$ cat config.mk
export PLATFORM = ihp-sg13g2
export DESIGN_NAME = push_conditioner
export DESIGN_NICKNAME = d
export VERILOG_FILES = /design/src/rtl/push_pkg.sv /design/src/rtl/push_deb_chan.sv /design/src/rtl/push_conditioner.sv
export SDC_FILE = /design/constraint.sdc
export NUM_CORES = 1
export LEC_CHECK = 0
export BUFFER_PORTS_ARGS = -buffer_cell sg13g2_buf_2
export CORE_UTILIZATION = 51
export CTS_CLUSTER_DIAMETER = 200
export DETAILED_ROUTE_END_ITERATION = 6
export GPL_ROUTABILITY_DRIVEN = 0
export PLACE_DENSITY = 0.8
export SKIP_CTS_REPAIR_TIMING = 1
export SYNTH_ARGS = -nofsm -noshare
export SYNTH_HDL_FRONTEND = slang
export SYNTH_SLANG_ARGS = --single-unit
export TNS_END_PERCENT = 20
$ cat constraint.sdc
create_clock -name i_Clk -period 0.8 [get_ports i_Clk]
set_input_delay 0 -clock i_Clk [delete_from_list [all_inputs] [get_ports i_Clk]]
set_output_delay 0 -clock i_Clk [all_outputs]
set_load 0.1 [all_outputs]
$ cat src/rtl/push_pkg.sv
// Shared definitions for the push-button conditioner: channel FSM states,
// synchronizer depth and a constant-width helper.
package push_pkg;

   localparam int SYNC_STAGES = 2;

   typedef enum logic [1:0] {
      S_REL    = 2'd0,
      S_DN_CHK = 2'd1,
      S_PRS    = 2'd2,
      S_UP_CHK = 2'd3
   } push_state_t;

   // Bits needed to hold values 0 .. value-1 (at least 1 bit)
   function automatic int clog2_f(input int value);
      int result;
      result = 1;
      for (int i = 1; i < 31; i++) begin
         if ((32'd1 << i) < value) begin
            result = i + 1;
         end
      end
      return result;
   endfunction

endpackage

$ cat src/rtl/push_deb_chan.sv
// One button channel: 2-flop synchronizer, debounce FSM, press/release
// pulse generation and optional auto-repeat.
module push_deb_chan
   import push_pkg::*;
#(
   parameter int DEB_CYC    = 16,
   parameter int REPEAT_DLY = 0,
   parameter int REPEAT_PER = 8
) (
   input  logic i_Clk,
   input  logic i_Rst,
   input  logic i_Push_raw,
   output logic o_Push,
   output logic o_Press,
   output logic o_Release,
   output logic o_Held
);

   localparam int DEB_W   = clog2_f(DEB_CYC + 1);
   localparam int REP_MAX = (REPEAT_DLY > REPEAT_PER) ? REPEAT_DLY : REPEAT_PER;
   localparam int REP_W   = clog2_f(REP_MAX + 1);

   localparam logic [DEB_W-1:0] DEB_LAST  = DEB_W'(DEB_CYC);
   localparam logic [REP_W-1:0] REP_DLY_C = REP_W'(REPEAT_DLY);
   localparam logic [REP_W-1:0] REP_PER_C = REP_W'(REPEAT_PER);
   localparam logic             REPEAT_EN = (REPEAT_DLY > 0);

   logic [SYNC_STAGES-1:0] sync_r;
   logic                   sample_s;

   push_state_t      state_r,    state_s;
   logic [DEB_W-1:0] deb_cnt_r,  deb_cnt_s;
   logic [REP_W-1:0] rep_cnt_r,  rep_cnt_s;
   logic             push_r,     push_s;
   logic             press_r,    press_s;
   logic             release_r,  release_s;
   logic             held_r,     held_s;

   logic [REP_W-1:0] rep_inc_s;
   logic [REP_W-1:0] rep_thr_s;
   logic             rep_hit_s;

   // Bring the asynchronous pin into the clock domain (idle level = released)
   always_ff @(posedge i_Clk or posedge i_Rst) begin
      if (i_Rst) begin
         sync_r <= {SYNC_STAGES{1'b1}};
      end else begin
         sync_r <= {sync_r[SYNC_STAGES-2:0], i_Push_raw};
      end
   end

   assign sample_s  = sync_r[SYNC_STAGES-1];

   // The first repeat waits REPEAT_DLY held cycles, later ones REPEAT_PER;
   // held_r doubles as the phase flag and the counter restarts on each pulse.
   assign rep_inc_s = rep_cnt_r + REP_W'(1);
   assign rep_thr_s = held_r ? REP_PER_C : REP_DLY_C;
   assign rep_hit_s = REPEAT_EN && (rep_inc_s == rep_thr_s);

   // Next-state and next-output logic for the debounce / repeat FSM
   always_comb begin
      state_s   = state_r;
      deb_cnt_s = deb_cnt_r;
      rep_cnt_s = rep_cnt_r;
      push_s    = push_r;
      press_s   = 1'b0;
      release_s = 1'b0;
      held_s    = held_r;
      case (state_r)
         S_REL: begin
            push_s = 1'b1;
            if (!sample_s) begin
               state_s   = S_DN_CHK;
               deb_cnt_s = DEB_W'(1);
            end else begin
               deb_cnt_s = DEB_W'(0);
            end
         end
         S_DN_CHK: begin
            if (sample_s) begin
               state_s   = S_REL;
               deb_cnt_s = DEB_W'(0);
            end else if (deb_cnt_r < DEB_LAST) begin
               deb_cnt_s = deb_cnt_r + DEB_W'(1);
            end else begin
               state_s   = S_PRS;
               deb_cnt_s = DEB_W'(0);
               rep_cnt_s = REP_W'(0);
               push_s    = 1'b0;
               press_s   = 1'b1;
            end
         end
         S_PRS: begin
            push_s = 1'b0;
            if (sample_s) begin
               // Leaving for the release check freezes the repeat counter
               state_s   = S_UP_CHK;
               deb_cnt_s = DEB_W'(1);
            end else if (REPEAT_EN) begin
               if (rep_hit_s) begin
                  press_s   = 1'b1;
                  held_s    = 1'b1;
                  rep_cnt_s = REP_W'(0);
               end else begin
                  rep_cnt_s = rep_inc_s;
               end
            end else begin
               rep_cnt_s = REP_W'(0);
            end
         end
         S_UP_CHK: begin
            push_s = 1'b0;
            if (!sample_s) begin
               state_s   = S_PRS;
               deb_cnt_s = DEB_W'(0);
            end else if (deb_cnt_r < DEB_LAST) begin
               deb_cnt_s = deb_cnt_r + DEB_W'(1);
            end else begin
               state_s   = S_REL;
               deb_cnt_s = DEB_W'(0);
               rep_cnt_s = REP_W'(0);
               push_s    = 1'b1;
               release_s = 1'b1;
               held_s    = 1'b0;
            end
         end
         default: begin
            state_s   = S_REL;
            deb_cnt_s = DEB_W'(0);
            rep_cnt_s = REP_W'(0);
            push_s    = 1'b1;
            held_s    = 1'b0;
         end
      endcase
   end

   // FSM state, counters and registered outputs
   always_ff @(posedge i_Clk or posedge i_Rst) begin
      if (i_Rst) begin
         state_r   <= S_REL;
         deb_cnt_r <= DEB_W'(0);
         rep_cnt_r <= REP_W'(0);
         push_r    <= 1'b1;
         press_r   <= 1'b0;
         release_r <= 1'b0;
         held_r    <= 1'b0;
      end else begin
         state_r   <= state_s;
         deb_cnt_r <= deb_cnt_s;
         rep_cnt_r <= rep_cnt_s;
         push_r    <= push_s;
         press_r   <= press_s;
         release_r <= release_s;
         held_r    <= held_s;
      end
   end

   assign o_Push    = push_r;
   assign o_Press   = press_r;
   assign o_Release = release_r;
   assign o_Held    = held_r;

endmodule

$ cat src/rtl/push_conditioner.sv
// Board push-button front end: one independent debounce channel per button,
// outputs concatenated into NUM_BTN-wide buses.
module push_conditioner
   import push_pkg::*;
#(
   parameter int NUM_BTN    = 2,
   parameter int DEB_CYC    = 16,
   parameter int REPEAT_DLY = 0,
   parameter int REPEAT_PER = 8
) (
   input  logic               i_Clk,
   input  logic               i_Rst,
   input  logic [NUM_BTN-1:0] i_Push_raw,
   output logic [NUM_BTN-1:0] o_Push,
   output logic [NUM_BTN-1:0] o_Press,
   output logic [NUM_BTN-1:0] o_Release,
   output logic [NUM_BTN-1:0] o_Held
);

   for (genvar g = 0; g < NUM_BTN; g++) begin : gen_chan
      push_deb_chan #(
         .DEB_CYC   (DEB_CYC),
         .REPEAT_DLY(REPEAT_DLY),
         .REPEAT_PER(REPEAT_PER)
      ) u_chan (
         .i_Clk     (i_Clk),
         .i_Rst     (i_Rst),
         .i_Push_raw(i_Push_raw[g]),
         .o_Push    (o_Push[g]),
         .o_Press   (o_Press[g]),
         .o_Release (o_Release[g]),
         .o_Held    (o_Held[g])
      );
   end

endmodule

$ cat ihp-sg13g2_excerpts/config.mk
# From ihp-sg13g2/config.mk (excerpt)
# A value set with ?= is a default, which the design's own settings replace.
export DONT_USE_CELLS += \
sg13g2_lgcp_1 \
sg13g2_sighold \
sg13g2_slgcp_1 \
sg13g2_dfrbp_2
export MIN_ROUTING_LAYER    ?= Metal2
export MAX_ROUTING_LAYER    ?= Metal5
$ cat ihp-sg13g2_excerpts/tech.lef
# From ihp-sg13g2/lef/sg13g2_tech.lef (excerpt)
LAYER Metal2
  TYPE ROUTING ;
  DIRECTION VERTICAL ;
  PITCH 0.48 ;
  WIDTH 0.20 ;
END Metal2
LAYER Metal3
  TYPE ROUTING ;
  DIRECTION HORIZONTAL ;
  PITCH 0.42 ;
  WIDTH 0.20 ;
END Metal3
LAYER Metal4
  TYPE ROUTING ;
  DIRECTION VERTICAL ;
  PITCH 0.48 ;
  WIDTH 0.20 ;
END Metal4
LAYER Metal5
  TYPE ROUTING ;
  DIRECTION HORIZONTAL ;
  PITCH 0.42 ;
  WIDTH 0.20 ;
END Metal5
# From ihp-sg13g2/lef/sg13g2_stdcell.lef (excerpt)
SITE CoreSite
  CLASS CORE ;
  SIZE 0.48 BY 3.78 ;
END CoreSite
$ cat ihp-sg13g2_excerpts/setRC.tcl
# From ihp-sg13g2/setRC.tcl (excerpt)
# kohm/um and pF/um, for estimates until the routed wires are extracted.
set_layer_rc -layer Metal2 -resistance 2.53519E-03 -capacitance 1.69121E-04
set_layer_rc -layer Metal3 -resistance 1.54329E-03 -capacitance 1.82832E-04
set_layer_rc -layer Metal4 -resistance 6.31424E-04 -capacitance 1.66454E-04
set_layer_rc -layer Metal5 -resistance 6.84051E-04 -capacitance 8.57431E-05
set_wire_rc -signal -resistance 2.07259E-03 -capacitance 1.73072E-04
set_wire_rc -clock -resistance 2.48603E-03 -capacitance 1.44812E-04
$ cat ihp-sg13g2_excerpts/cells.lib
/* Excerpt of the cell library that the flow read, with its values unchanged. It holds, for a
   selection of cell families, the type with the most instances after synthesis (run 1). Some cells
   of the worst setup path after synthesis (run 1) are included. Some of that path's arcs have their
   delay table, in full. Of an arc's conditions, only those that set its delay on the path are kept.
   Other cells, attributes and tables are omitted. */
/* ihp-sg13g2/lib/sg13g2_stdcell_typ_1p20V_25C.lib */
library (sg13g2_stdcell_typ_1p20V_25C) {
  delay_model : table_lookup;
  capacitive_load_unit (1,pf);
  leakage_power_unit : "1pW";
  time_unit : "1ns";
  voltage_unit : "1V";
  nom_temperature : 25;
  nom_voltage : 1.2;
  operating_conditions (sg13g2_stdcell_typ_1p20V_25C) {
    process : 1;
    temperature : 25;
    voltage : 1.2;
  }
  lu_table_template (TIMING_DELAY_7x7ds1) {
    variable_1 : input_net_transition;
    variable_2 : total_output_net_capacitance;
  }
  cell (sg13g2_a21oi_1) {
    area : 9.072;
    pin (Y) {
      direction : "output";
      function : "!((A1*A2)+B1)";
      timing () {
        related_pin : "B1";
        timing_sense : negative_unate;
        timing_type : combinational;
        when : "(A1 * !A2)";
        cell_rise (TIMING_DELAY_7x7ds1) {
          index_1 ("0.0186, 0.0966, 0.174, 0.3294, 0.6408, 1.263, 2.5074");
          index_2 ("0.001, 0.0234, 0.039, 0.0648, 0.108, 0.18, 0.3");
          values ( \
            "0.0442518, 0.177882, 0.26846, 0.41776, 0.667508, 1.08338, 1.7764", \
            "0.0714742, 0.213119, 0.303945, 0.453705, 0.703854, 1.11994, 1.81422", \
            "0.0880628, 0.246723, 0.338496, 0.488213, 0.738568, 1.15557, 1.84807", \
            "0.110441, 0.306734, 0.407092, 0.56081, 0.811394, 1.22783, 1.92065", \
            "0.141166, 0.397947, 0.520893, 0.695059, 0.958079, 1.3774, 2.0701", \
            "0.181362, 0.523613, 0.681658, 0.900786, 1.2082, 1.66193, 2.36418", \
            "0.233712, 0.687653, 0.901985, 1.1898, 1.58521, 2.13159, 2.91669" \
          );
        }
      }
    }
    pin (A1) {
      direction : "input";
      capacitance : 0.00301392;
    }
    pin (A2) {
      direction : "input";
      capacitance : 0.00304949;
    }
    pin (B1) {
      direction : "input";
      capacitance : 0.00287829;
    }
  }
  cell (sg13g2_buf_1) {
    area : 7.2576;
    cell_leakage_power : 110.317;
    pin (X) {
      direction : "output";
      function : "A";
    }
    pin (A) {
      direction : "input";
      capacitance : 0.00226339;
    }
  }
  cell (sg13g2_dfrbpq_1) {
    area : 48.9888;
    cell_leakage_power : 510.516;
    pin (Q) {
      direction : "output";
      function : "IQ";
    }
    pin (CLK) {
      direction : "input";
      capacitance : 0.00276968;
    }
    pin (D) {
      direction : "input";
      capacitance : 0.00141962;
    }
    pin (RESET_B) {
      direction : "input";
      capacitance : 0.00508666;
    }
    ff (IQ,IQN) {
      clear : "RESET_B'";
      clocked_on : "CLK";
      next_state : "D";
    }
  }
  cell (sg13g2_inv_1) {
    area : 5.4432;
    cell_leakage_power : 63.0032;
    pin (Y) {
      direction : "output";
      function : "!(A)";
    }
    pin (A) {
      direction : "input";
      capacitance : 0.00286745;
    }
  }
  cell (sg13g2_o21ai_1) {
    area : 9.072;
    cell_leakage_power : 126.64;
    pin (Y) {
      direction : "output";
      function : "!((A1+A2)*B1)";
    }
    pin (A1) {
      direction : "input";
      capacitance : 0.00337155;
    }
    pin (A2) {
      direction : "input";
      capacitance : 0.0033406;
    }
    pin (B1) {
      direction : "input";
      capacitance : 0.00320963;
    }
  }
  cell (sg13g2_xnor2_1) {
    area : 14.5152;
    pin (Y) {
      direction : "output";
      function : "!(A^B)";
      timing () {
        related_pin : "B";
        timing_sense : positive_unate;
        timing_type : combinational;
        when : "A";
        cell_fall (TIMING_DELAY_7x7ds1) {
          index_1 ("0.0186, 0.0966, 0.174, 0.3294, 0.6408, 1.263, 2.5074");
          index_2 ("0.001, 0.0234, 0.039, 0.0648, 0.108, 0.18, 0.3");
          values ( \
            "0.0719399, 0.16319, 0.226812, 0.332832, 0.510714, 0.807499, 1.30246", \
            "0.103958, 0.197621, 0.261463, 0.36738, 0.544958, 0.841922, 1.3369", \
            "0.124748, 0.219568, 0.283388, 0.389361, 0.566959, 0.863857, 1.35867", \
            "0.154555, 0.252014, 0.315671, 0.421833, 0.598694, 0.895938, 1.39053", \
            "0.19492, 0.296388, 0.360298, 0.466335, 0.643191, 0.939194, 1.43381", \
            "0.244924, 0.354675, 0.419307, 0.524735, 0.701758, 0.997893, 1.49123", \
            "0.304219, 0.432399, 0.497355, 0.60497, 0.782212, 1.07803, 1.5721" \
          );
        }
      }
    }
    pin (A) {
      direction : "input";
      capacitance : 0.00562179;
    }
    pin (B) {
      direction : "input";
      capacitance : 0.00508831;
    }
  }
}
Word level (Yosys, flattened, before mapping):

Index checks and enable logic that the tools add are counted.

* flip-flop bits (word level): 24
* bits of input ports: 4
* output and inout bits: 8

* $add $sub $neg: 2
* magnitude comparators: 2
* equality and inequality tests: 18
* muxes and demuxes: 42
* reduce and logical (&&, ||, !) cells: 6

Operators by type and width (number)
* $mux 5: 8
* $pmux 5 s4: 2
* $mux 2: 12
* $mux 1: 16
* $pmux 2 s4: 2
* $ne 2x2->1 const B: 6
* $add 5x1->5 const B: 2
* $lt 5x5->1 const B: 2
* $eq 2x2->1 const B: 4
* $pmux 1 s4: 2
* $reduce_and 4->1: 2
* $ne 3x2->1 const B: 2
* $ne 3x3->1 const B: 2
* $eq 2x1->1 const B: 2
* $logic_not 2->1: 2
* $ne 2x1->1 const B: 2
* $reduce_and 2->1: 2

Longest topological paths before layout:

Gate-level depths: netlist (run 1).

* depth in word-level cells: 4
* gate-level depth with buffers: 5
* depth with buffers taken out: 4

Cells and area by module:

From an unflattened synthesis (run 1), not the netlist that was laid out.

* cell total of the unflattened synthesis: 105
* area, all modules: 2019.3 µm²

By module, submodules not included
* push_deb_chan at gen_chan[0].u_chan: times used 1, cells an instance 50, area each 1014.2 µm², seq. area each 587.9 µm²
* push_deb_chan at gen_chan[1].u_chan: times used 1, cells an instance 55, area each 1005.1 µm², seq. area each 587.9 µm²

Worst setup path before layout (run 1):

Ideal clock, no wire load.

* path type: reg2reg
* start point: reg gen_chan[0].u_chan.state_r[1]
* end point: reg gen_chan[0].u_chan.deb_cnt_r[3]
* library setup time: 123 ps
* arrival: 623 ps
* setup slack: 54 ps
* stages on the path, launching flop included: 5
* cell sequence: dfrbpq_1 -> nor2b_2 -> a21oi_1 -> xnor2_1 -> a21oi_1

* cells in the longest elaborated chain, start to end: 2
* elaborated cells between the ends (all ways): 6
* classes of those cells: 4 x eq/ne; 1 x mux; 1 x reduce/logical

RTL lines
* from (decl): line push_deb_chan.sv:31 `push_state_t state_r, state_s;`
* from (signal assigned): line push_deb_chan.sv:148 `state_r <= state_s;`
* $eq 2x2->1 (tied with other cells): line push_deb_chan.sv:69 `case (state_r)`
* $pmux 5 s4 / $ne 2x1->1 (equally long branches)
* to (signal assigned): line push_deb_chan.sv:149 `deb_cnt_r <= deb_cnt_s;`
* to (decl): line push_deb_chan.sv:32 `logic [DEB_W-1:0] deb_cnt_r, deb_cnt_s;`

Several ways; a longest one is shown, not always the timed one.
A chain may end at the register's enable or synchronous reset.

Worst setup path in the final report (run 1):

* start point: reg gen_chan[0].u_chan.state_r[1]
* end point: reg gen_chan[0].u_chan.deb_cnt_r[2]

The elaborated chain is that of the path after synthesis.

Cells and area after synthesis (run 1), for the excerpt's cell types:

Cells by type
* dfrbpq_1: number 24, total area 1175.7 µm²
* inv_1: number 12, total area 65.3 µm²
* o21ai_1: number 10, total area 90.7 µm²
* buf_1: number 8, total area 58.1 µm²
* xnor2_1: number 5, total area 72.6 µm²
* a21oi_1: number 5, total area 45.4 µm²
* types not in the excerpt (18): number 48, total area 480.7 µm²
* all cells: number 112, total area 1988.5 µm²

Slew, load and delay along the worst setup path after synthesis (run 1):

Ideal clock, no wire load.

* path type: reg2reg
* clock arrival at the launching flip-flop: 0.0000 ns

Arc by arc
* dfrbpq_1: pins CLK to Q, edges rise to rise, input slew 0.0000 ns, fanout 8, load 0.0258 pF, arc delay 0.2190 ns, arrival at the output 0.2190 ns
* nor2b_2: pins B_N to Y, edges rise to rise, input slew 0.1126 ns, fanout 5, load 0.0159 pF, arc delay 0.1658 ns, arrival at the output 0.3849 ns
* a21oi_1: pins A2 to Y, edges rise to fall, input slew 0.0909 ns, fanout 1, load 0.0051 pF, arc delay 0.0890 ns, arrival at the output 0.4739 ns
* xnor2_1: pins B to Y, edges fall to fall, input slew 0.0567 ns, fanout 1, load 0.0028 pF, arc delay 0.0950 ns, arrival at the output 0.5689 ns
* a21oi_1: pins B1 to Y, edges fall to rise, input slew 0.0400 ns, fanout 1, load 0.0014 pF, arc delay 0.0542 ns, arrival at the output 0.6232 ns

* arrival: 0.6232 ns
* data required time: 0.6769 ns
* setup slack: 0.0538 ns

==> results.txt, run 1 <==
Clock-pin slew was measured on the worst setup and hold paths at 70 ps. The worst setup path is launched from a flip-flop. Summing all flip-flop and latch instances after layout gives 1190 um2. The timing-limited maximum frequency came out at 1.25 GHz.

Of the total power, the clock network draws 17.5%. TritonCTS built the clock tree. The arrival time at the worst endpoint came out at 880 ps.

Setup repair after global routing could not meet its margin everywhere. The instance count of the mapped netlist came out at 112. The area used by multi-input combinational logic is 673 um2. The setup slack after placement is 9.74 ps. The placement row count is 16.

The actual slew at the worst max-slew pin is 219 ps. Of all nets on the critical path, the largest fanout is 5. The path depth of the worst reg2reg path came out at 4.

The min-delay analysis places its worst path in the category input pin to asynchronous set/reset pin. The count of fill cells added during filler insertion is 199. The design draws 2130 uW. The sequential area share after synthesis is 59.1%. The wire length of the first global-routing pass is 4.79 mm. The number of max-cap violations is 0. In this run the power spent charging and discharging nets is 331 uW. The final hold violation count is 0. The number of distinct library cells after synthesis came out at 24. The count of port buffers added during placement came out at 9. The via count of the first global-routing pass is 791. At the worst endpoint, the required time is 880 ps. For this run, design rule violations remaining after detail routing come to 0. CTS placed an instance of sg13g2_buf_2 at the clock tree root.

The run finished with clean final reports. The count of boundary I/O pins is 12. Counting the buffers created by CTS gives 5. Once the floorplan was initialized, standard cells occupied 53.1% of the core. The final-report setup violation count came out at 0. The count of warnings emitted by yosys is 1.

The first detailed-routing pass ran for 4 iterations. The clock passes through at most 2 buffers. The worst pin sits at a relative slew slack of 91.3%. Setup slack on the critical path of the routed design comes to 0.995 ps. The well-tap cell count is 0. The flop and latch count out of synthesis came out at 24. The routed layout has 860 vias.

The post-synthesis average cell area came out at 17.8 um2. The die covers 9500 um2. Clock skew on the completed layout was measured at 5.44 ps. The minimum period implied by the final worst setup slack came out at 799 ps. STA classifies the critical path endpoint as a flip-flop.

The switching part of the total power came out at 15.6%. The final count of pins violating max slew is 0. The internal cell power came out at 1800 uW. The initial antenna violation count came to 0. The number of sinks handled by clock tree synthesis came out at 24. The period utilization is 99.9%. The count of inserted antenna diode cells is 0. The reported leakage power came out at 0.104 uW. The net count reported at finish came out at 144. The portion of total power attributed to sequential cells is 77.5%. The vertical die dimension came out at 97.4 um. The maximum level of the CTS H-tree is 2. Summed over all layers, the global routing overflow is 0. The number of nets still failing antenna checks after routing came out at 0. In this run the register-to-register setup slack is 1 ps.

Of the cells placed in the final design, the portion with a size suffix greater than 1 is 23.2%. The area added between synthesis and finish came out at 13.5%. In this run the power density over the cells is 942 nW/um2. The combinational group share of total power came out at 5.0%.

The mean routed wirelength per cell came out at 22.5 um. The area inside the core boundary came out at 3740 um2. The maximum number of pins on one net before global-route repair is 9.

The peak supply drop is 5.55 mV. The number of max-fanout violations in the final report is 0. Summing every instance area after synthesis gives 1990 um2. Wires add up to 3.11 mm. For this run, the total global-route usage over all layers was measured as 4.77%. The sum of net half-perimeters after detailed placement is 2.21 mm. By startpoint and endpoint, the worst setup path is classified as flip-flop to flip-flop. Clock latency on the worst-skew pair, taken at its later pin, is 210 ps.

The floorplan die width came out at 97.4 um. The number of design-rule violations left by the first detailed-router iteration is 99. Using the TritonRoute via totals, the vias-per-cell ratio works out to 6.23.
-- metrics by stage --
step | TNS, ps | cells | hold WS [ps] | area [um2] | utilization (%)
3_5_place_dp | 0 | 128 | 110 | 2120 | 56.5
5_1_grt | -227 | 138 | 84.2 | 2260 | 60.3
3_3_place_gp | 0 | 128 | 108 | 2120 | 56.5
4_1_cts | -47.4 | 133 | -116 | 2160 | 57.8
6_report | 0 | 138 | 85.4 | 2260 | 60.3
2_1_floorplan | 0 | 113 | 50.8 | 2000 | -
-- kinds of logic after synthesis --
logic type	count (synthesis)	synth area share (%)
xor gates and xnor gates	7	5.11
AOI/OAI and AO/OA	19	9.39
DFF	24	59.1
other	1	0.365
buffers and inverters	21	6.93
and+or+nand+nor	40	19.1
-- per-layer routing --
layer	up-vias	global-route usage (%)	routed length [um]
Metal2	372	13.6	1830
Metal5	-	0	7
Metal4	4	0.159	178
Metal3	44	6.33	1090
Metal1	440	-	-
-- critical path, cell delays in order, from the launching register on --
cell	delay (ps)
sg13g2_dfrbpq_2	230
sg13g2_nor2b_2	140
sg13g2_buf_1	120
sg13g2_nand3_1	110
sg13g2_o21ai_1	70
-- Yosys cell counts --
cell	count	share of area [%]
sg13g2_xnor2_1	5	3.6
sg13g2_or2_1	4	1.8
sg13g2_nor3_1	3	1.4
sg13g2_nor2_1	5	1.8
sg13g2_nand2_1	8	2.9
sg13g2_dfrbpq_1	24	59
sg13g2_nor2b_2	1	0.64
sg13g2_nand3b_1	1	0.64
sg13g2_o21ai_1	10	4.6
sg13g2_a22oi_1	2	1.1
sg13g2_nand2b_2	2	1.5
sg13g2_tielo	1	0.36
sg13g2_buf_1	8	2.9
sg13g2_a221oi_1	2	1.5
sg13g2_buf_4	1	0.73
sg13g2_nand3_1	5	2.3
sg13g2_a21oi_1	5	2.3
sg13g2_or4_1	2	1.5
sg13g2_xor2_1	2	1.5
sg13g2_nand2b_1	2	0.91
sg13g2_inv_1	12	3.3
sg13g2_and2_1	1	0.46
sg13g2_nand4_1	5	2.7
sg13g2_nand2_2	1	0.55
-- registers in the layout, summed over array words and instances (netlist names) --
register	cells
gen_chan.u_chan.state_r	4
gen_chan.u_chan.o_Push	2
gen_chan.u_chan.o_Press	2
gen_chan.u_chan.deb_cnt_r	10
gen_chan.u_chan.o_Release	2
gen_chan.u_chan.sync_r	4
-- power by group through the flow --
| stage | clock network [uW] | logic (uW) | registers, uW |
|---|---|---|---|
| final | 373 | 106 | 1650 |
| after CTS | 379 | 94.6 | 1640 |
| after detailed placement | 0 | 94.0 | 1670 |
| after global placement | 0 | 91.5 | 1670 |
| after global routing | 433 | 116 | 1640 |
| after floorplan | 0 | 68.6 | 1670 |
-- cells in the final DEF (no fill, tap or decap), types with 4 or more instances in the layout --
cell             count
sg13g2_buf_2        16
sg13g2_buf_1        15
sg13g2_dfrbpq_1     14
sg13g2_inv_1        12
sg13g2_o21ai_1      10
sg13g2_dfrbpq_2     10
sg13g2_nand2_1       8
sg13g2_xnor2_1       5
sg13g2_nand4_1       5
sg13g2_nor2_1        5
sg13g2_nand3_1       5
sg13g2_or2_1         4
sg13g2_a21oi_1       4
-- area by class of cell --
cell class | instances | area share (%)
Clock buffer | 5 | 2.01
Tie cell | 2 | 0.643
Multi-Input combinational cell | 66 | 29.8
Timing Repair Buffer | 29 | 11.7
Inverter | 12 | 2.89
Sequential cell | 24 | 52.9
-- final timing paths --
path,from,to
setup / recovery,gen_chan[0].u_chan.state_r[1],gen_chan[0].u_chan.deb_cnt_r[2]
setup reg to reg,gen_chan[0].u_chan.state_r[1],gen_chan[0].u_chan.deb_cnt_r[2]
hold reg to reg,gen_chan[0].u_chan.sync_r[0],gen_chan[0].u_chan.sync_r[1]
hold / removal,i_Rst,gen_chan[0].u_chan.state_r[0]
max in group asynchronous,i_Rst,gen_chan[1].u_chan.deb_cnt_r[0]
min in group i_Clk,gen_chan[0].u_chan.sync_r[0],gen_chan[0].u_chan.sync_r[1]
Note: power is estimated with default switching activity, not from simulation.
==> inputs of run 2 (changes only) <==
Settings changed: CORE_UTILIZATION 51 to 45, PLACE_DENSITY 0.8 to 0.72.
==> run 2 against run 1 <==
The flow now finishes with violations (setup timing). Sequential power about the same. Final area is 2.9% higher. Non-clock buffer count increased by 6. Die area up 8.4%. Cell count increased by 4.3%. Critical endpoint is now gen_chan[0].u_chan.deb_cnt_r[4]. Utilization decreased by 5.3 points. Worst hold slack improved by 54 ps. Count of clock-buffer cells in the layout unchanged. Sequential share of layout area shrank 1.5 points. Largest cell class unchanged. Critical path type unchanged. Maximum frequency fell by 0.84%.
==> results.txt, run 2 (synthesis gave the netlist of run 1 again) <==
Of the total power, the share spent switching nets is 14.7%. The most flop-heavy register is gen_chan.u_chan.deb_cnt_r. The net count of the finished layout is 150.

The placement row count came out at 17. The flow ran to the end, but the final reports show violations. Measured on the finished design, the core utilization comes to 55.0%. The number of design-rule violations left by the first detailed-router iteration is 99. Setup repair after global routing could not meet its margin everywhere. The final-report setup violation count came out at 1.

The number of clock buffers inserted by TritonCTS is 5. Entering global routing, the biggest net connects 9 pins. The critical setup path kind is flip-flop to flip-flop.

The remaining routing DRC violations is 0. The count of boundary I/O pins came out at 12. The initial cell density of the core is 47.1%. The clock latency at the later pin of the worst-skew pair came out at 190 ps. The overall global routing resource usage is 4.45%.

The minimum period implied by the final worst setup slack is 806 ps. The Metal4 routed wirelength is 130 um. The die covers 10300 um2. The wire length of the first global-routing pass came out at 5.00 mm. The worst setup path is captured at a flip-flop. The start point of the critical path is gen_chan[0].u_chan.deb_cnt_r[1]. The average via count per standard cell is 5.88.

The reported leakage power came out at 0.131 uW. The final count of pins violating max slew came out at 0. The data required time at the worst endpoint came out at 860 ps. The critical path crosses 5 cells after its start point. The power per unit of standard cell area is 908 nW/um2. Of the cells placed in the final design, the portion with a size suffix greater than 1 is 25.0%. The cell sitting at the root of the clock tree is a sg13g2_buf_2.

The class of the tightest hold or removal check is input pin to asynchronous set/reset pin. The largest registers in the layout are gen_chan.u_chan.deb_cnt_r (10), gen_chan.u_chan.state_r (4), gen_chan.u_chan.sync_r (4). The number of nets still failing antenna checks after routing came out at 0. STA classifies the critical path startpoint as a flip-flop.

The share of total power in the clock network came out at 16.5%. The actual slew at the worst max-slew pin came out at 215 ps. The final reports fail on setup timing. The slowest stage of the critical path belongs to the cell sg13g2_dfrbpq_2.

The worst hold margin came out at 140 ps. Summed over all nets, wire length on Metal3 after detailed routing comes to 1.21 mm. The maximum level of the CTS H-tree is 2. The peak supply drop came out at 8.25 mV. From synthesis to final layout, the design area changed by 16.8%. Walking the worst path, the cells encountered are nand4_1 > buf_2 > nor3_2 > a21oi_1 > o21ai_1. The well-tap cell count is 0. The internal power of the cells totals 1800 uW.

For the worst setup path, the data arrival time is 870 ps. The worst-case register-to-register setup slack came out at -6 ps. The number of max-cap violations came out at 0. The largest single stage delay on the critical path is 220 ps. The final worst slack came out at -5.74 ps. The total detailed-routing wirelength is 3.18 mm. The timing endpoint of the critical path is gen_chan[0].u_chan.deb_cnt_r[4]. Leaving out fill and tap cells, the most frequent cell in the layout is sg13g2_buf_1. The total iterations of the first detailed-routing run is 5. The final hold violation count came out at 0.

The combinational group share of total power came out at 5.3%. Measured against its own limit, the worst slew margin works out to 91.4%. The top cell types in the final layout, fill and taps aside, are sg13g2_buf_1 (19), sg13g2_buf_2 (17), sg13g2_dfrbpq_1 (14). The kind of cell with the highest combined delay along the critical path is flip-flops. The number of buffers on the longest clock path came out at 2.

The period utilization came out at 101%. The count of port buffers added during placement is 9. Summed over all nets, the switching power comes to 310 uW.

The vertical die dimension is 101 um. The flip-flop count of the largest register, all copies and words added came out at 10. The Metal2 layer wirelength in the final routing is 1.84 mm. The clock-pin slew of the registers on the worst-case setup and hold paths is 60 ps. The total number of vias came out at 847. The number of max-fanout violations in the final report came out at 0. The sum of net half-perimeters after detailed placement came out at 2.27 mm. The endpoint identified for the worst register-to-register timing path is gen_chan[0].u_chan.deb_cnt_r[4].

The CTS tree is built. The count of inserted antenna diode cells is 0. The floorplan die width came out at 101 um. The startpoint identified for the worst register-to-register timing path is gen_chan[0].u_chan.deb_cnt_r[1]. The number of sinks handled by clock tree synthesis is 24. The worst-case clock skew came out at 3.85 ps. Counting cells, the worst reg-to-reg path comes to 5.

Static timing analysis puts the maximum clock frequency at 1.24 GHz. In this run the worst path has a maximum fanout of 5. The buffers plus inverters on the worst setup path is 1. The remaining global-route overflow is 0. The via count of the first global-routing pass is 779. The initial antenna violation count came out at 0. After floorplanning, the core was sized to cover 4230 um2. The portion of total power attributed to sequential cells came out at 78.2%.

After detailed routing, the average wire length per cell comes to 22.1 um.
==> run 2: changes by cell type in the layout (fill, tap and decap cells not counted) <==
| cell | delta |
|---|---|
| sg13g2_buf_1 | +4 |
| sg13g2_buf_2 | +1 |
| sg13g2_buf_4 | +1 |
| sg13g2_nand2b_1 | -1 |
| sg13g2_nand2b_2 | +1 |
| sg13g2_nor3_1 | -1 |
| sg13g2_nor3_2 | +1 |
==> run 2: stage by stage <==
| step | setup slack [ps] | instance area [um2] | std cells | total power (uW) | setup TNS [ps] |
|---|---|---|---|---|---|
| floorplan | 53.8 | 2000 | 113 | 1740 | 0 |
| global placement | 34.2 | 2120 | 128 | 1760 | 0 |
| detailed placement | 10.2 | 2120 | 128 | 1770 | 0 |
| CTS | -12.1 | 2170 | 133 | 2100 | -21.9 |
| global route | -69.0 | 2320 | 144 | 2180 | -245 |
| finish | -5.74 | 2320 | 144 | 2110 | -5.74 |
==> run 2: how the worst min path moves through the flow <==
| stage | slack [ps] | depth (start not counted) | start | to |
|---|---|---|---|---|
| after floorplan | 50 | 1 | i_Push_raw[0] | gen_chan[0].u_chan.sync_r[0] |
| after global placement | 110 | 2 | i_Push_raw[1] | gen_chan[1].u_chan.sync_r[0] |
| after detailed placement | 110 | 2 | i_Push_raw[0] | gen_chan[0].u_chan.sync_r[0] |
| after CTS | -100 | 2 | i_Push_raw[0] | gen_chan[0].u_chan.sync_r[0] |
| after global routing | 140 | 2 | i_Rst | gen_chan[1].u_chan.state_r[0] |
| final | 140 | 2 | i_Rst | gen_chan[1].u_chan.deb_cnt_r[2] |
==> run 2: area by class of cell <==
cell class	count	area (um2)
fill	230	1900
multi-input combinational	66	686
inverter	12	65.3
timing repair buffer	35	318
clock buffer	5	45.4
sequential	24	1190
tie	2	14.5
==> run 2: routing by layer <==
metal	GRT usage [%]	part of all wire [%]	up-vias
Metal1	-	-	450
Metal2	13.1	58	368
Metal3	5.68	38	29
Metal4	0.141	4.1	0
Metal5	0	0	-
==> run 2: worst register-to-register path: stages, from the launching register on <==
cell and delay (ps):
sg13g2_dfrbpq_2 220, sg13g2_nand4_1 120, sg13g2_buf_2 110, sg13g2_nor3_2 90, sg13g2_a21oi_1 60, sg13g2_o21ai_1 90
==> run 2: power groups by stage <==
stage,registers (uW),clock network [uW],logic [uW]
2_1_floorplan,1670,0,68.6
3_3_place_gp,1670,0,93.1
3_5_place_dp,1670,0,97.1
4_1_cts,1640,357,97.6
5_1_grt,1650,407,123
6_report,1650,348,111
==> inputs of run 3 (changes only) <==
Settings changed: ABC_AREA from default to 1.
==> run 3 against run 2 <==
The run now ends clean. Global-route usage shrank 0.89 points. Setup slack better by 72 ps. Maximum frequency increased by 9.8%. Sequential share of layout area increased by 4.2 points. Largest power group unchanged.
==> results.txt, run 3 <==
The mean routed wirelength per cell is 17.6 um. The routed design has 2.41 mm of wire. The final count of pins violating max slew is 0. The placement row count came out at 17. After legalization and detailed placement, the total HPWL measured 1.84 mm. The critical path is of the flip-flop to flip-flop type. In the post-synthesis netlist, the biggest area contributors are sg13g2_dfrbpq_1 (60%), sg13g2_nand2_1 (9.2%), sg13g2_inv_1 (6.1%). After layout, the worst path uses 91.8% of the clock period.

The clock tree synthesis step divided the H-tree into 2 levels. The average via count per standard cell is 5.27. The overall global routing resource usage is 3.56%. The share of post-route cells with drive strength above 1 is 19.0%. The area added between synthesis and finish came out at 8.29%. After synthesis the cells add up to 1970 um2. For the final routed database, the setup TNS stands at 0 ps. In this run the remaining antenna-violating nets after routing total 0. The fraction of post-synthesis cell area in the top cell type by area came out at 59.7%. The leading area contributor after synthesis is sg13g2_dfrbpq_1.

The floorplan die width came out at 101 um. The sequential area share after synthesis is 59.7%. In this run, distinct cell masters in the synthesized netlist total 18. The clock net in this run drives a total of 24 sinks. The path depth of the worst reg2reg path is 5.

The root buffer cell chosen for the clock tree is sg13g2_buf_2. STA classifies the critical path startpoint as a flip-flop. The number of max-fanout violations in the final report came out at 0. The remaining routing DRC violations came out at 0.

The critical register-to-register path endpoint is gen_chan[1].u_chan.deb_cnt_r[3]. The via count of the first global-routing pass came out at 727. For this configuration, the core starts out at a cell density of 46.6%. The count of inserted antenna diode cells came out at 0. The minimum period implied by the final worst setup slack is 734 ps.

The floorplan step defined a core boundary enclosing 4230 um2. The worst register-to-register path begins at gen_chan[1].u_chan.state_r[0]. The total iterations of the first detailed-routing run came out at 2. TritonCTS built the clock tree. In the final layout, the registers with the most flip-flops are gen_chan.u_chan.deb_cnt_r (10), gen_chan.u_chan.state_r (4), gen_chan.u_chan.sync_r (4).

The net count reported at finish came out at 143. The analysis attributes to cell leakage a power of 0.141 uW. For this block, the initial DRC count from the detailed router was 19. Excluding fillers, the count of instances in the completed layout stands at 137. The number of buffers on the longest clock path came out at 2. The tightest min-delay check is of the input pin to asynchronous set/reset pin type. Counting tap cells, the placed design contains a total of 128 instances. The wire length of the first global-routing pass came out at 4.04 mm. The power per unit of standard cell area is 981 nW/um2.

The total number of vias came out at 722. For this run, the number of Yosys warnings is 1. The count of boundary I/O pins is 12.

The finished cells cover 2130 um2. The initial antenna violation count came out at 0. The peak supply drop is 4.85 mV. The element type at the critical path end is a flip-flop. Headroom to the max-slew limit came out at 91.4%. The well-tap cell count came out at 0. The tool flagged a number of max-cap violations equal to 0.

In this run the register-to-register setup slack is 70 ps. Ranked by instance count, the synthesized netlist is headed by sg13g2_nand2_1 (25), sg13g2_dfrbpq_1 (24), sg13g2_inv_1 (22). The number of clock buffers inserted by TritonCTS is 5. The remaining global-route overflow is 0. The flop and latch count out of synthesis is 24. The most used flip-flop cell after synthesis is sg13g2_dfrbpq_1. After layout, the design draws a total of 2090 uW.

The clock latency at the later pin of the worst-skew pair is 190 ps. Setup violations remaining at the end of the flow were counted as 0. Setup repair after global routing could not meet its margin everywhere. In the synthesized netlist, the number of instances is 123. STA puts the critical path data arrival time at 810 ps. The clock-pin slew of the registers on the worst-case setup and hold paths came out at 60 ps. The count of port buffers added during placement came out at 9. Tracing the worst setup path back leads to its startpoint at gen_chan[1].u_chan.state_r[0]. The actual slew at the worst max-slew pin came out at 214 ps. The timing-limited maximum frequency came out at 1.36 GHz. The floorplan step defined a die boundary enclosing 10200 um2. In the layout the commonest cells are sg13g2_nand2_1 (25), sg13g2_inv_1 (22), sg13g2_dfrbpq_1 (19). By instance count, the leading cell after synthesis is sg13g2_nand2_1. The vertical die dimension is 101 um.

gen_chan.u_chan.deb_cnt_r holds more flip-flops than any other register. The flip-flop count of the largest register, all copies and words added is 10. The final hold violation count came out at 0. The placed instances occupy a cell area of 2020 um2. The library cell used most frequently in the layout, excluding fill and tap cells, is sg13g2_nand2_1.

The flow ran to the end, and the final reports show no timing, DRC or antenna violations. The maximum net fanout on the critical path is 5. The worst-case clock skew is 5.49 ps.

The data required time at the worst endpoint is 880 ps. The post-synthesis average cell area is 16.0 um2. The maximum number of pins on one net before global-route repair came out at 9.
[run 3: cell types whose count changed after synthesis, sizes merged, moves of 4 or more]
cell	previous run	this run
a21oi	5	0
inv	12	24
nand2	9	25
nand3	5	9
nand4	5	0
or2	4	0
[run 3: worst max-delay path, stage by stage (launching register included)]
cell and delay [ps]:
sg13g2_dfrbpq_2 230, sg13g2_inv_4 30, sg13g2_nor2_1 50, sg13g2_nor2b_2 160, sg13g2_nand3_1 100, sg13g2_nand2_1 50
[run 3: worst max-delay path by stage]
stage	endpoint	slack, ps	cells after the start
finish	gen_chan[1].u_chan.deb_cnt_r[3]	70	5
global route	gen_chan[0].u_chan.deb_cnt_r[4]	-0.8	4
CTS	gen_chan[1].u_chan.deb_cnt_r[3]	20	5
detailed placement	gen_chan[1].u_chan.deb_cnt_r[3]	60	4
global placement	gen_chan[1].u_chan.deb_cnt_r[2]	90	5
floorplan	gen_chan[1].u_chan.deb_cnt_r[3]	140	5
[run 3: logic make-up (layout without fill, tap and decap cells)]
family | after synthesis | after routing | synth area share, %
AOI/OAI and AO/OA | 10 | 10 | 4.70
xor gates and xnor gates | 6 | 6 | 4.42
buffers and inverters | 32 | 45 | 9.95
DFF | 24 | 24 | 59.7
other | 1 | 2 | 0.369
and+or+nand+nor | 50 | 50 | 20.8
[run 3: area by class of cell]
class / count / area (um2)
fill: 240 / 2090
sequential: 24 / 1180
multi-input combinational: 66 / 590
timing repair buffer: 16 / 160
inverter: 24 / 138
clock buffer: 5 / 45.4
tie: 2 / 14.5
[run 3: through the flow]
step	setup slack, ps	hold WS (ps)	utilization, %
after floorplan	143	50.8	-
after global placement	90.5	109	47.9
after detailed placement	55.2	108	47.9
after CTS	16.9	-109	48.9
after global routing	-0.766	122	50.5
final	65.9	116	50.5
[run 3: where the power goes]
group	internal, uW	switching (uW)	total (uW)
Combinational	33.8	57.2	90.9
Sequential	1630	18.3	1650
Clock	125	223	348
[run 3: layer usage]
metal	part of all wire, %	wire length [um]	track usage, %
Metal2	56	1340	9.26
Metal3	44	1070	5.50
Metal4	0	0	0
Metal5	0	0	0
